**config.mk**
```make
export PLATFORM = asap7
export DESIGN_NAME = qam_p2s
export DESIGN_NICKNAME = d
export VERILOG_FILES = /design/src/rtl/qam_p2s.sv
export SDC_FILE = /design/constraint.sdc
export NUM_CORES = 1
export LEC_CHECK = 0
export BUFFER_PORTS_ARGS = -buffer_cell BUFx2_ASAP7_75t_R
export CAP_MARGIN = 20
export CELL_PAD_IN_SITES_DETAIL_PLACEMENT = 0
export CELL_PAD_IN_SITES_GLOBAL_PLACEMENT = 2
export CORE_UTILIZATION = 34
export CORNER = BC
export CTS_CLUSTER_SIZE = 25
export DETAILED_ROUTE_END_ITERATION = 7
export PLACE_DENSITY = 0.74
export SLEW_MARGIN = 20
export SYNTH_ARGS = -nofsm -noshare
export SYNTH_HDL_FRONTEND = slang
export SYNTH_SLANG_ARGS = --single-unit
```
**constraint.sdc**
```tcl
# times in ps, capacitances in fF
create_clock -name clock -period 139 [get_ports clock]
set_input_delay 6.95 -clock clock [delete_from_list [all_inputs] [get_ports clock]]
set_output_delay 6.95 -clock clock [all_outputs]
set_load 5 [all_outputs]
```
**src/rtl/qam_p2s.sv**
```systemverilog
// qam_p2s: 4-QAM symbol-to-serial converter.
// Decided 2-bit symbols enter a 2-entry FIFO. A three-state serializer sends
// each symbol as two bits, bit0 first, with one bit per data_change strobe.
//
// Handshake: symbol_valid is a one-cycle strobe. symbol_in is captured on
// the edge that closes a cycle where symbol_valid is high and either the FIFO
// has room or a pop happens in that same cycle. symbol_ready shows the room
// condition (count != 2) but does not include the pop case. If a symbol
// arrives when the FIFO is full and nothing pops, the symbol is dropped and
// overflow latches high. bit_valid pulses for one cycle each time adat_ki_S
// takes a new bit.
module qam_p2s (
   input  logic       clock,
   input  logic       reset,
   input  logic [1:0] symbol_in,
   input  logic       symbol_valid,
   input  logic       data_change,
   output logic       adat_ki_S,
   output logic       bit_valid,
   output logic       bit_phase,
   output logic       symbol_ready,
   output logic       busy,
   output logic       overflow
);

   typedef enum logic [1:0] {
      IDLE  = 2'd0,
      SEND0 = 2'd1,
      SEND1 = 2'd2
   } state_t;

   state_t     r_state;
   logic [1:0] r_mem [0:1];
   logic [1:0] r_count;
   logic       r_wptr;
   logic       r_rptr;
   logic [1:0] r_shreg;
   logic       r_adat;
   logic       r_bit_valid;
   logic       r_bit_phase;
   logic       r_overflow;

   logic       w_nonempty;
   logic       w_pop;
   logic       w_push;
   logic       w_drop;
   logic [1:0] w_head;

   // The serializer pops from IDLE right away. From SEND1 it pops when the
   // last bit of the current symbol goes out, so the next symbol follows
   // with no gap.
   assign w_nonempty = (r_count != 2'd0);
   assign w_pop      = w_nonempty &
                       ((r_state == IDLE) | ((r_state == SEND1) & data_change));
   // A pop in the same cycle frees a slot, so a push into a full FIFO is
   // still accepted.
   assign w_push     = symbol_valid & ((r_count != 2'd2) | w_pop);
   assign w_drop     = symbol_valid & ~w_push;
   assign w_head     = r_mem[r_rptr];

   assign symbol_ready = (r_count != 2'd2);
   assign busy         = (r_state != IDLE);
   assign adat_ki_S    = r_adat;
   assign bit_valid    = r_bit_valid;
   assign bit_phase    = r_bit_phase;
   assign overflow     = r_overflow;

   // FIFO storage, pointers and occupancy count.
   always_ff @(posedge clock or posedge reset) begin
      if (reset) begin
         r_mem[0] <= 2'b00;
         r_mem[1] <= 2'b00;
         r_wptr   <= 1'b0;
         r_rptr   <= 1'b0;
         r_count  <= 2'd0;
      end else begin
         if (w_push) begin
            r_mem[r_wptr] <= symbol_in;
            r_wptr        <= ~r_wptr;
         end
         if (w_pop) begin
            r_rptr <= ~r_rptr;
         end
         case ({w_push, w_pop})
            2'b10:   r_count <= r_count + 2'd1;
            2'b01:   r_count <= r_count - 2'd1;
            default: r_count <= r_count;
         endcase
      end
   end

   // Sticky drop flag. Only reset clears it.
   always_ff @(posedge clock or posedge reset) begin
      if (reset) begin
         r_overflow <= 1'b0;
      end else if (w_drop) begin
         r_overflow <= 1'b1;
      end
   end

   // Serializer FSM with registered serial outputs.
   always_ff @(posedge clock or posedge reset) begin
      if (reset) begin
         r_state     <= IDLE;
         r_shreg     <= 2'b00;
         r_adat      <= 1'b0;
         r_bit_valid <= 1'b0;
         r_bit_phase <= 1'b0;
      end else begin
         r_bit_valid <= 1'b0;
         case (r_state)
            IDLE: begin
               if (w_pop) begin
                  r_shreg <= w_head;
                  r_state <= SEND0;
               end
            end
            SEND0: begin
               if (data_change) begin
                  r_adat      <= r_shreg[0];
                  r_bit_phase <= 1'b0;
                  r_bit_valid <= 1'b1;
                  r_state     <= SEND1;
               end
            end
            SEND1: begin
               if (data_change) begin
                  r_adat      <= r_shreg[1];
                  r_bit_phase <= 1'b1;
                  r_bit_valid <= 1'b1;
                  if (w_pop) begin
                     r_shreg <= w_head;
                     r_state <= SEND0;
                  end else begin
                     r_state <= IDLE;
                  end
               end
            end
            default: r_state <= IDLE;
         endcase
      end
   end

endmodule
```
==> results.md, run 1 <==
* Final period util at 104.0%
* Root Buffer: BUFx2
* Psw at 0.4260 mW
* Initial core utilization at 35.24%
* Fin nets at roughly 140
* Vias in the first global route at ~820
* Final Hold Fails at 0
* Worst reg2reg path endpoint: r_count[1]$_DFFE_PP0P_
* Largest family of logic cells by synthesized area: compound AO/OA/AOI/OAI gates
* Worst skew pair latency at 32 ps
* Sequential fraction of the synthesis area at 47.49%
* Sw Ratio at between 30% and 40%
* Ant diodes at 0
* Placed Instance Area at 15.83 sq um
* Top cell type's share of synthesized area at 47.49%
* Worst reg2reg path startpoint: r_state[0]$_DFFE_PP0P_
* DPL Wire Length at 149.2 microns
* Post-Syn Area per Cell at 0.1451 sq um
* Adder-Cell Fraction of Synth Area at 0%
* Critical path class: reg -> reg
* XOR/XNOR share of the synthesized area at between 3 and 4%
* Post-route minimum period at 144.5 ps
* Maxcap violations at 0
* Mapped Area at 12.77 sq um
* Critical path launch point: r_state[0]$_DFFE_PP0P_
* DRC violations left at 0
* Fin worst setup slack at -5.545 ps
* Number of standard cells after synthesis at 88
* Worst Setup End Kind: register
* Area leader, netlist: DFFASRHQNx1
* Clock Tree Buf Depth at 2
* Die Width at roughly 8 microns
* Failing checks: setup timing
* Top-count cell post-synth: DFFASRHQNx1
* Critical Path AT at 165 ps
* Power share of the combinational group at between 50% and 60%
* Fin area at 17.42 sq um
* Wire length on M2 at roughly 87 microns
* Max-slew violation count at 0
* Yosys cell types at 24
* Clock power frac at roughly a tenth
* Clk_skew at 2.734 ps
* Critical Path Source Type: register
* Routed WL per cell at 1.185 microns
* CTS tree: built
* RSZ-0062 raised after global routing: yes
* Setup-failing EPs final at 4
* Peak Freq at 6918 MHz
* Grt total ovfl at 0
* Synth cell count leaders: 16 x DFFASRHQNx1, 14 x INVx1, 9 x NAND2x1
* Worst-Margin Slew at 100.3 ps
* Largest net degree at the start of global routing at 17
* #FFs+latches synth at 16
* Flop2flop setup slack at -6 ps
* DR top layer: M5
* P_leak at 8.633 nW
* Final WL at ~210 microns
* VDD IR max at 10.62 mV
* First-pass GRT wire length at approximately 360 microns
* Boundary pin count at 12
* Drt pass-1 iters at 2
* Simple-gate share of the synthesized area at 17.47%
* Most used DFF post-synth: DFFASRHQNx1
* Pre-CTS WS at 2.771 ps
* Share of layout cells above drive strength 1 at a little over two fifths
* Count of input and output buffers at 11
* GRT Overall Usage at 4.310%
* Cell Rows at 22
* Via count at 897
* Seq pwr share at 31.9%
* Hold crit path type: in -> async
* Outcome: complete, but fails checks
* WP data required at 159 ps
* DIE HEIGHT at ~8.1 microns
* Area contributors post-synth: DFFASRHQNx1 47%, OA21x2 6.4%, NAND2x1 6.2%, INVx1 4.8%, AO21x1 4.1%
* M4 WL at 11 microns
* Compound-Gate Fraction of Synth Area at 22.26%
* Core area at 36.25 sq um
* Async SR Flop Fraction at 100.0%
* M3 routed WL at about 100 microns
* Clk sink count at 16
* Yosys Warn Count at 1
* Slew margin rel. at 68.66%
* P per Cell Area at 64840 nW/um^2
* CTS Buf Count at 3
* Cells after DPL at about 160
* Power, Total at approximately 1.1 mW
* Total internal power at roughly 0.70 mW
* Total Die Area at 66.08 sq um
* Layout area overhead at 36.42%
* Crit-path max FO at 3
* Initial DRC count at 30
* Antenna viol nets, final at 0
* H-tree depth at 1
* Routed vias/inst at 5.039
* Final GP Congestion at 0.4703
* Reg clk slew, reported paths at 22 ps
* Worst r2r path cells at 6
* Fin cells at 178
==> cells in the final DEF, fill, tap and decap left out <==
master       instances
BUFx2               19
DFFASRHQNx1         16
TIEHIx1             16
INVx1               11
BUFx3               11
NAND2x1              8
OA21x2               8
AO21x1               6
OR3x1                5
NOR2x1               4
BUFx6f               4
AOI22x1              3
INVx2                3
AND3x1               3
AND2x2               2
OAI21x1              2
XNOR2x2              2
AOI21x1              2
XOR2x2               1
OA211x2              1
OAI22x1              1
OA31x2               1
AO32x1               1
OR2x2                1
OR3x4                1
NAND2x2              1
BUFx8                1
==> registers in the layout (all words and copies together), names as in the netlist <==
register / count
overflow: 1
r_wptr: 1
r_state: 2
r_count: 2
r_mem: 4
adat_ki_S: 1
r_rptr: 1
bit_phase: 1
r_shreg: 2
bit_valid: 1
==> layer usage <==
metal | global-route usage, % | up-vias
M1 | - | 362
M2 | 9.881 | 494
M3 | 7.674 | 32
M4 | 1.436 | 9
M5 | 2.294 | 0
M6 | 0 | 0
M7 | 0 | -
==> power by group through the flow <==
stage / Clock (mW) / Combinational, mW / Sequential [mW]
6_report: 0.118 / 0.652 / 0.360
3_3_place_gp: 0 / 0.575 / 0.366
3_5_place_dp: 0 / 0.576 / 0.366
5_1_grt: 0.125 / 0.679 / 0.366
4_1_cts: 0.121 / 0.638 / 0.361
2_1_floorplan: 0 / 0.473 / 0.366
==> worst max path at each step <==
stage | slack [ps] | endpoint
6_report | -6 | r_count[1]$_DFFE_PP0P_
4_1_cts | -4 | adat_ki_S$_DFFE_PP0P_
3_5_place_dp | 3 | overflow$_DFFE_PP0P_
2_1_floorplan | -11 | r_mem[0]$_DFFE_PP0P_
5_1_grt | -11 | r_count[1]$_DFFE_PP0P_
3_3_place_gp | 3 | overflow$_DFFE_PP0P_
==> timing repair <==
action                     in CTS  in global routing
pin swaps                       3                  1
setup buffers                   4                  1
resized for setup               6                  3
hold buffers                    7                  0
hold endpoints to repair       26                  0
setup endpoints to repair       2                 10
==> kinds of logic after synthesis <==
family                    Yosys count
and+or+nand+nor                    25
buffers and inverters              18
other                               1
xor gates and xnor gates            3
DFF                                16
AOI/OAI and AO/OA                  25
==> final cells by class <==
type	count	area [sq um]
fill	203	18.82
sequential	16	6.065
multi-input combinational	53	5.613
timing repair buffer	31	2.712
tap	44	1.283
tie	16	0.6998
inverter	14	0.6561
clock buffer	4	0.3937
==> worst max-delay path: stages, from the launching register on <==
cell and delay, ps:
DFFASRHQNx1 45, BUFx3 18, BUFx3 14, OAI21x1 8, AND2x2 15, AO32x1 23
AOI21x1 10
==> per-stage QoR <==
stage / util, % / TNS [ps] / hold slack (ps)
floorplan: - / -44.01 / 9.969
global placement: 43.68 / 0 / 24.50
detailed placement: 43.68 / 0 / 24.41
CTS: 47.75 / -12.35 / 6.192
global route: 48.07 / -39.55 / 7.671
finish: 48.07 / -11.52 / 5.542
No activity file was read; power rests on OpenSTA's default activity.
==> run 2, diff against run 1 <==
Settings changed: CORE_UTILIZATION 34 to 38, PLACE_DENSITY 0.74 to 0.79.
Clock period 139 ps to 145 ps, I/O delays scaled along.
==> run 2 against run 1 <==
Compared with the run above:
- the flow now finishes without violations
- die area decreased by 8.0%
- sequential share of layout area up 1.9 points
- flip-flop and latch count unchanged
- first-iteration DRC count fell by 83%
- maximum frequency is 3.9% higher
- critical path depth decreased by 2
- via count down 3.3%
- routed wire length down 5.2%
- worst hold slack improved by 0.83 ps
- register-to-register slack better by 11 ps
- largest power group unchanged
==> results.md, run 2 (same netlist as run 1, synthesis figures left out) <==
* DIE HEIGHT at 7.797 microns (-4.1%)
* CTS tree: built
* Vias in the first global route at 851 (+3.4%)
* Final Hold Fails at 0 (unchanged)
* Final WL at 200 microns (-5.2%)
* Peak Freq at 7188 MHz (+3.9%)
* Biggest register: r_mem
* Core area at 32.46 sq um (-10%)
* GRT Overall Usage at 4.777% (+0.47 points)
* Largest net degree at the start of global routing at 17 (unchanged)
* VDD IR max at 21.64 mV (+100%)
* Cells after DPL at 159 (-2.5%)
* P_leak at 7.761 nW (-10%)
* Drt pass-1 iters at 2 (unchanged)
* M4 WL at 13 microns (+18%)
* P per Cell Area at 58900 nW/um^2 (-9.2%)
* Cell Rows at 21 (-4.5%)
* Initial DRC count at 5 (-83%)
* Worst skew pair latency at 32 ps (about the same)
* Worst reg2reg path endpoint: r_mem[0]$_DFFE_PP0P_
* Psw at 0.3850 mW (-9.6%)
* DPL Wire Length at 151.1 microns (+1.3%)
* Commonest non-fill, non-tap cell in the layout: BUFx2
* Count of input and output buffers at 11 (unchanged)
* Hold crit path type: in -> async
* Critical Path Source Type: register
* Slew margin rel. at 69.51% (+0.85 points)
* Layout area overhead at 29.22%
* Worst Setup EP: r_mem[0]$_DFFE_PP0P_
* Initial core utilization at 39.35% (+4.1 points)
* Critical path launch point: r_state[1]$_DFFE_PP0P_
* Clock Tree Buf Depth at 2 (unchanged)
* Critical path class: reg -> reg
* Seq pwr share at 35.5% (+3.6 points)
* Flop2flop setup slack at 6 ps (+11 ps)
* Post-route minimum period at 139.1 ps (-5.430 ps)
* Critical Path AT at 158 ps (-6 ps)
* Routed WL per cell at 1.170 microns (-1.3%)
* Setup-failing EPs final at 0 (-4)
* Total internal power at 0.5872 mW (-17%)
* Fin area at 16.50 sq um (-5.3%)
* Routed vias/inst at 5.070 (+0.61%)
* Worst reg2reg path startpoint: r_state[1]$_DFFE_PP0P_
* RSZ-0062 raised after global routing: no
* Power share of the combinational group at 56.5% (-1.2 points)
* Placed Instance Area at 15.59 sq um (-1.6%)
* Antenna viol nets, final at 0 (unchanged)
* Most frequent cells in the layout: 21 x BUFx2, 16 x DFFASRHQNx1, 16 x TIEHIx1
* Wire length on M2 at 82 microns (-5.7%)
* Ant diodes at 0 (unchanged)
* Filler cells at 191 (-5.9%)
* DRC violations left at 0 (unchanged)
* Total Die Area at 60.79 sq um (-8.0%)
* CTS Buf Count at 3 (unchanged)
* M3 routed WL at 96 microns (-7.7%)
* Final period util at 95.94% (-8.0 points)
* Reg clk slew, reported paths at 19 ps (-2 ps)
* WP data required at 164 ps (+5 ps)
* Crit-path max FO at 6 (+3)
* First-pass GRT wire length at 366 microns (+1.7%)
* Clk_skew at 2.005 ps (-0.7284 ps)
* Boundary pin count at 12 (unchanged)
* Maxcap violations at 0 (unchanged)
* Root Buffer: BUFx2
* Worst r2r path cells at 4 (-2)
* Clock power frac at 8.0% (-2.4 points)
* Worst Setup End Kind: register
* Max reg flops at 4 (unchanged)
* Via count at 867 (-3.3%)
* Outcome: completed
* Sw Ratio at 39.60% (+1.9 points)
* Die Width at 7.797 microns (-4.1%)
* Worst-Margin Slew at 97.57 ps (-2.724 ps)
* Clk sink count at 16 (unchanged)
* Final GP Congestion at 0.5027 (+6.9%)
* Share of layout cells above drive strength 1 at 37.98% (-3.8 points)
* Max-slew violation count at 0 (unchanged)
* Fin nets at 137 (-2.8%)
* Grt total ovfl at 0 (unchanged)
* Fin cells at 171 (-3.9%)
* H-tree depth at 1 (unchanged)
## run 2: changes by cell type in the layout (fill, tap and decap cells not counted), sizes merged
cell / change
BUF: -5
## run 2: worst max-delay path, cell delays in order (launching register included)
cell         delay (ps)
DFFASRHQNx1          45
OA21x2               22
OA31x2               28
AO21x1               15
OA21x2               16
## run 2: power groups by stage
stage               registers (mW)  logic (mW)  clock network, mW
floorplan                    0.351       0.453                  0
global placement             0.351       0.539                  0
detailed placement           0.352       0.541                  0
CTS                          0.345       0.552             0.0793
global route                 0.352       0.575             0.0859
finish                       0.345       0.549             0.0782
## run 2: worst min-delay path by stage
stage,from,endpoint,cells after the start
floorplan,symbol_in[0],r_mem[2]$_DFFE_PP0P_,2
finish,reset,bit_phase$_DFFE_PP0P_,3
detailed placement,symbol_in[0],r_mem[2]$_DFFE_PP0P_,3
global placement,symbol_in[0],r_mem[2]$_DFFE_PP0P_,3
CTS,symbol_in[1],r_mem[3]$_DFFE_PP0P_,4
global route,reset,bit_phase$_DFFE_PP0P_,3
## run 2: per-layer routing
metal	GRT usage [%]	up-vias	part of all wire, %
M5	2.108	0	4.0
M6	0	0	0
M2	10.62	469	41
M7	0	-	0
M4	1.891	10	6.5
M1	-	353	-
M3	8.994	35	48
## run 2: metrics by stage
step	power (mW)	hold slack, ps	setup WS (ps)	util (%)	TNS (ps)
floorplan	0.8038	10.27	-4.943	-	-12.72
global placement	0.8907	24.25	6.304	48.02	0
detailed placement	0.8929	24.66	6.664	48.02	0
CTS	0.9763	0.2162	0.2613	50.31	0
global route	1.013	8.277	0.01187	50.85	0
finish	0.9722	6.370	5.884	50.85	0
## run 2: repair_timing
item,CTS,global route
setup buffers,1,1
resized for setup,0,2
endpoints found under the setup margin,1,4
pin swaps,0,0
endpoints found under the hold margin,23,3
hold buffers,6,2
## run 2: layout make-up
class                   instances  area (sq um)  share of cell area, %
inverters                      14        0.6415                  3.887
repair buffers                 27         2.100                  12.72
tie cells                      16        0.6998                  4.240
clock buffers                   3        0.2187                  1.325
flip-flops and latches         16         6.065                  36.75
multi-input cells              53         5.555                  33.66
well taps                      42         1.225                  7.420
==> run 3, diff against run 2 <==
Settings changed: CTS_CLUSTER_DIAMETER from default to 25, PLACE_DENSITY 0.79 to 0.88.
==> run 3 against run 2 <==
Compared with the run above:
- combinational power increased by 0.9%
- clock power increased by 45%
- critical path depth increased by 1
- worst hold slack got worse by 1.1 ps
- final cell count increased by 1.2%
- via count increased by 3.1%
- design area increased by 1.7%
- core utilization increased by 0.85 points
- non-clock buffer count increased by 1
- sequential power about the same
- die area unchanged
- power increased by 4.2%
- largest cell class unchanged
- largest power group unchanged
==> results.md, run 3 (same netlist as run 1, synthesis figures left out) <==
* Reg area at 6.065 sq um (unchanged)
* Multi-input logic area at 5.555 sq um (unchanged)
* WP data required at 166 ps (about the same)
* Fin worst setup slack at 2.203 ps (-3.681 ps)
* Fin cells at 173 (+1.2%)
* Slowest-stage cell, CP: DFFASRHQNx1
* Post-route minimum period at 142.8 ps (+3.681 ps)
* Reg clk slew, reported paths at 21 ps (+2 ps)
* Worst r2r path cells at 5 (+1)
* Power, Total at 1.013 mW (+4.2%)
* First-pass GRT wire length at 349 microns (-4.6%)
* CTS Buf Count at 3 (unchanged)
* Most Frequent Cell on Critical Path: BUFx3
* Boundary pin count at 12 (unchanged)
* Cell Rows at 21 (unchanged)
* DIE HEIGHT at 7.797 microns (unchanged)
* Worst Setup End Kind: register
* RSZ-0062 raised after global routing: yes
* Critical path class: reg -> reg
* Final GP Congestion at 0.4794 (-4.6%)
* Hold Slack at 5.248 ps (-1.122 ps)
* Crit path cell chain: BUFx3, OAI21x1, BUFx3, AND3x1, AO21x1
* Total Die Area at 60.79 sq um (unchanged)
* Most frequent cells in the layout: 20 x BUFx2, 16 x DFFASRHQNx1, 16 x TIEHIx1
* Routed WL per cell at 1.197 microns (+2.3%)
* Share of layout cells above drive strength 1 at 38.93% (+0.95 points)
* Drt pass-1 iters at 4 (+2)
* Slew margin rel. at 68.96% (-0.55 points)
* Die Width at 7.797 microns (unchanged)
* Clk sink count at 16 (unchanged)
* Final Hold Fails at 0 (unchanged)
* P per Cell Area at 60370 nW/um^2 (+2.5%)
* DPL Wire Length at 154 microns (+1.9%)
* CTS tree: built
* Core area at 32.46 sq um (unchanged)
* Largest net degree at the start of global routing at 17 (unchanged)
* Max-slew violation count at 0 (unchanged)
* Filler cells at 181 (-5.2%)
* Antenna viol nets, final at 0 (unchanged)
* Final WL at 207 microns (+3.5%)
* P_leak at 8.014 nW (+3.3%)
* Setup-failing EPs final at 0 (unchanged)
* Cells after DPL at 159 (unchanged)
* Vias in the first global route at 832 (-2.2%)
* Count of input and output buffers at 11 (unchanged)
* Routed vias/inst at 5.168 (+1.9%)
* Final period util at 98.48% (+2.5 points)
* Fin area at 16.78 sq um (+1.7%)
* Fin nets at 138 (+0.73%)
* Crit-path max FO at 9 (+3)
* Initial DRC count at 11 (+6)
* Final Util at 51.71% (+0.85 points)
* Root Buffer: BUFx2
* Pre-CTS WS at 4.303 ps (-2.361 ps)
* Biggest register: r_mem
* Via count at 894 (+3.1%)
* Critical Path Source Type: register
* Worst skew pair latency at 33 ps (about the same)
* Layout area overhead at 31.39%
* Clock Tree Buf Depth at 2 (unchanged)
* Maxcap violations at 0 (unchanged)
* Critical Path AT at 163 ps (+5 ps)
* GRT Overall Usage at 4.614% (-0.16 points)
* VDD IR max at 19.34 mV (-11%)
* H-tree depth at 1 (unchanged)
* Commonest non-fill, non-tap cell in the layout: BUFx2
* Initial core utilization at 39.35% (unchanged)
* Placed Instance Area at 15.59 sq um (unchanged)
* Worst-Margin Slew at 99.34 ps (+1.774 ps)
* Max reg flops at 4 (unchanged)
* Clk_skew at 2.531 ps (+0.5256 ps)
* Grt total ovfl at 0 (unchanged)
* Hold crit path type: in -> async
* Slowest stage delay, CP at 46 ps (+2 ps)
* Outcome: completed
* Ant diodes at 0 (unchanged)
* Peak Freq at 7003 MHz (-2.6%)
* Setup TNS at 0 ps (unchanged)
* DRC violations left at 0 (unchanged)
[run 3: layout make-up]
type | count | area share, %
inverter | 14 | 3.823
timing repair buffer | 28 | 13.12
tie | 16 | 4.170
multi-input combinational | 53 | 33.10
sequential | 16 | 36.14
clock buffer | 4 | 2.346
tap | 42 | 7.298
[run 3: worst paths after layout]
| path | startpoint | endpoint | slack [ps] |
|---|---|---|---|
| hold reg to reg | r_mem[2]$_DFFE_PP0P_ | r_mem[2]$_DFFE_PP0P_ | 39 |
| setup / recovery | r_state[1]$_DFFE_PP0P_ | overflow$_DFFE_PP0P_ | 2 |
| min in group clock | data_change | bit_valid$_DFF_PP0_ | 7 |
| max in group asynchronous | reset | r_state[1]$_DFFE_PP0P_ | 121 |
| hold / removal | reset | overflow$_DFFE_PP0P_ | 5 |
| setup reg to reg | r_state[1]$_DFFE_PP0P_ | overflow$_DFFE_PP0P_ | 2 |
[run 3: power breakdown]
| group | total (mW) | internal, mW | switching, mW |
|---|---|---|---|
| registers | 0.346 | 0.283 | 0.0632 |
| logic | 0.554 | 0.281 | 0.273 |
| clock network | 0.113 | 0.0589 | 0.0545 |
| total | 1.01 | 0.623 | 0.390 |
[run 3: metal layers]
layer  up-vias  track usage (%)  routed length [microns]
M1         356                -                        -
M2         501            9.369                       82
M3          27            9.047                      102
M6           0                0                        0
M7           -                0                        0
M4          10            1.961                       12
M5           0            2.398                        9
[run 3: timing repair]
| action | in CTS | in global routing |
|---|---|---|
| hold endpoints to repair | 26 | 0 |
| gates cloned | 0 | 0 |
| setup endpoints to repair | 1 | 7 |
| gates resized for setup | 1 | 1 |
| pin swaps | 0 | 1 |
| hold buffers | 7 | 0 |
| setup buffers | 1 | 2 |
[run 3: worst max-delay path: cells and delay by family (launching register included)]
kind / cells / cell delay, ps
and+or+nand+nor: 1 / 17
buffers and inverters: 2 / 39
AOI/OAI and AO/OA: 2 / 27
DFF: 1 / 46
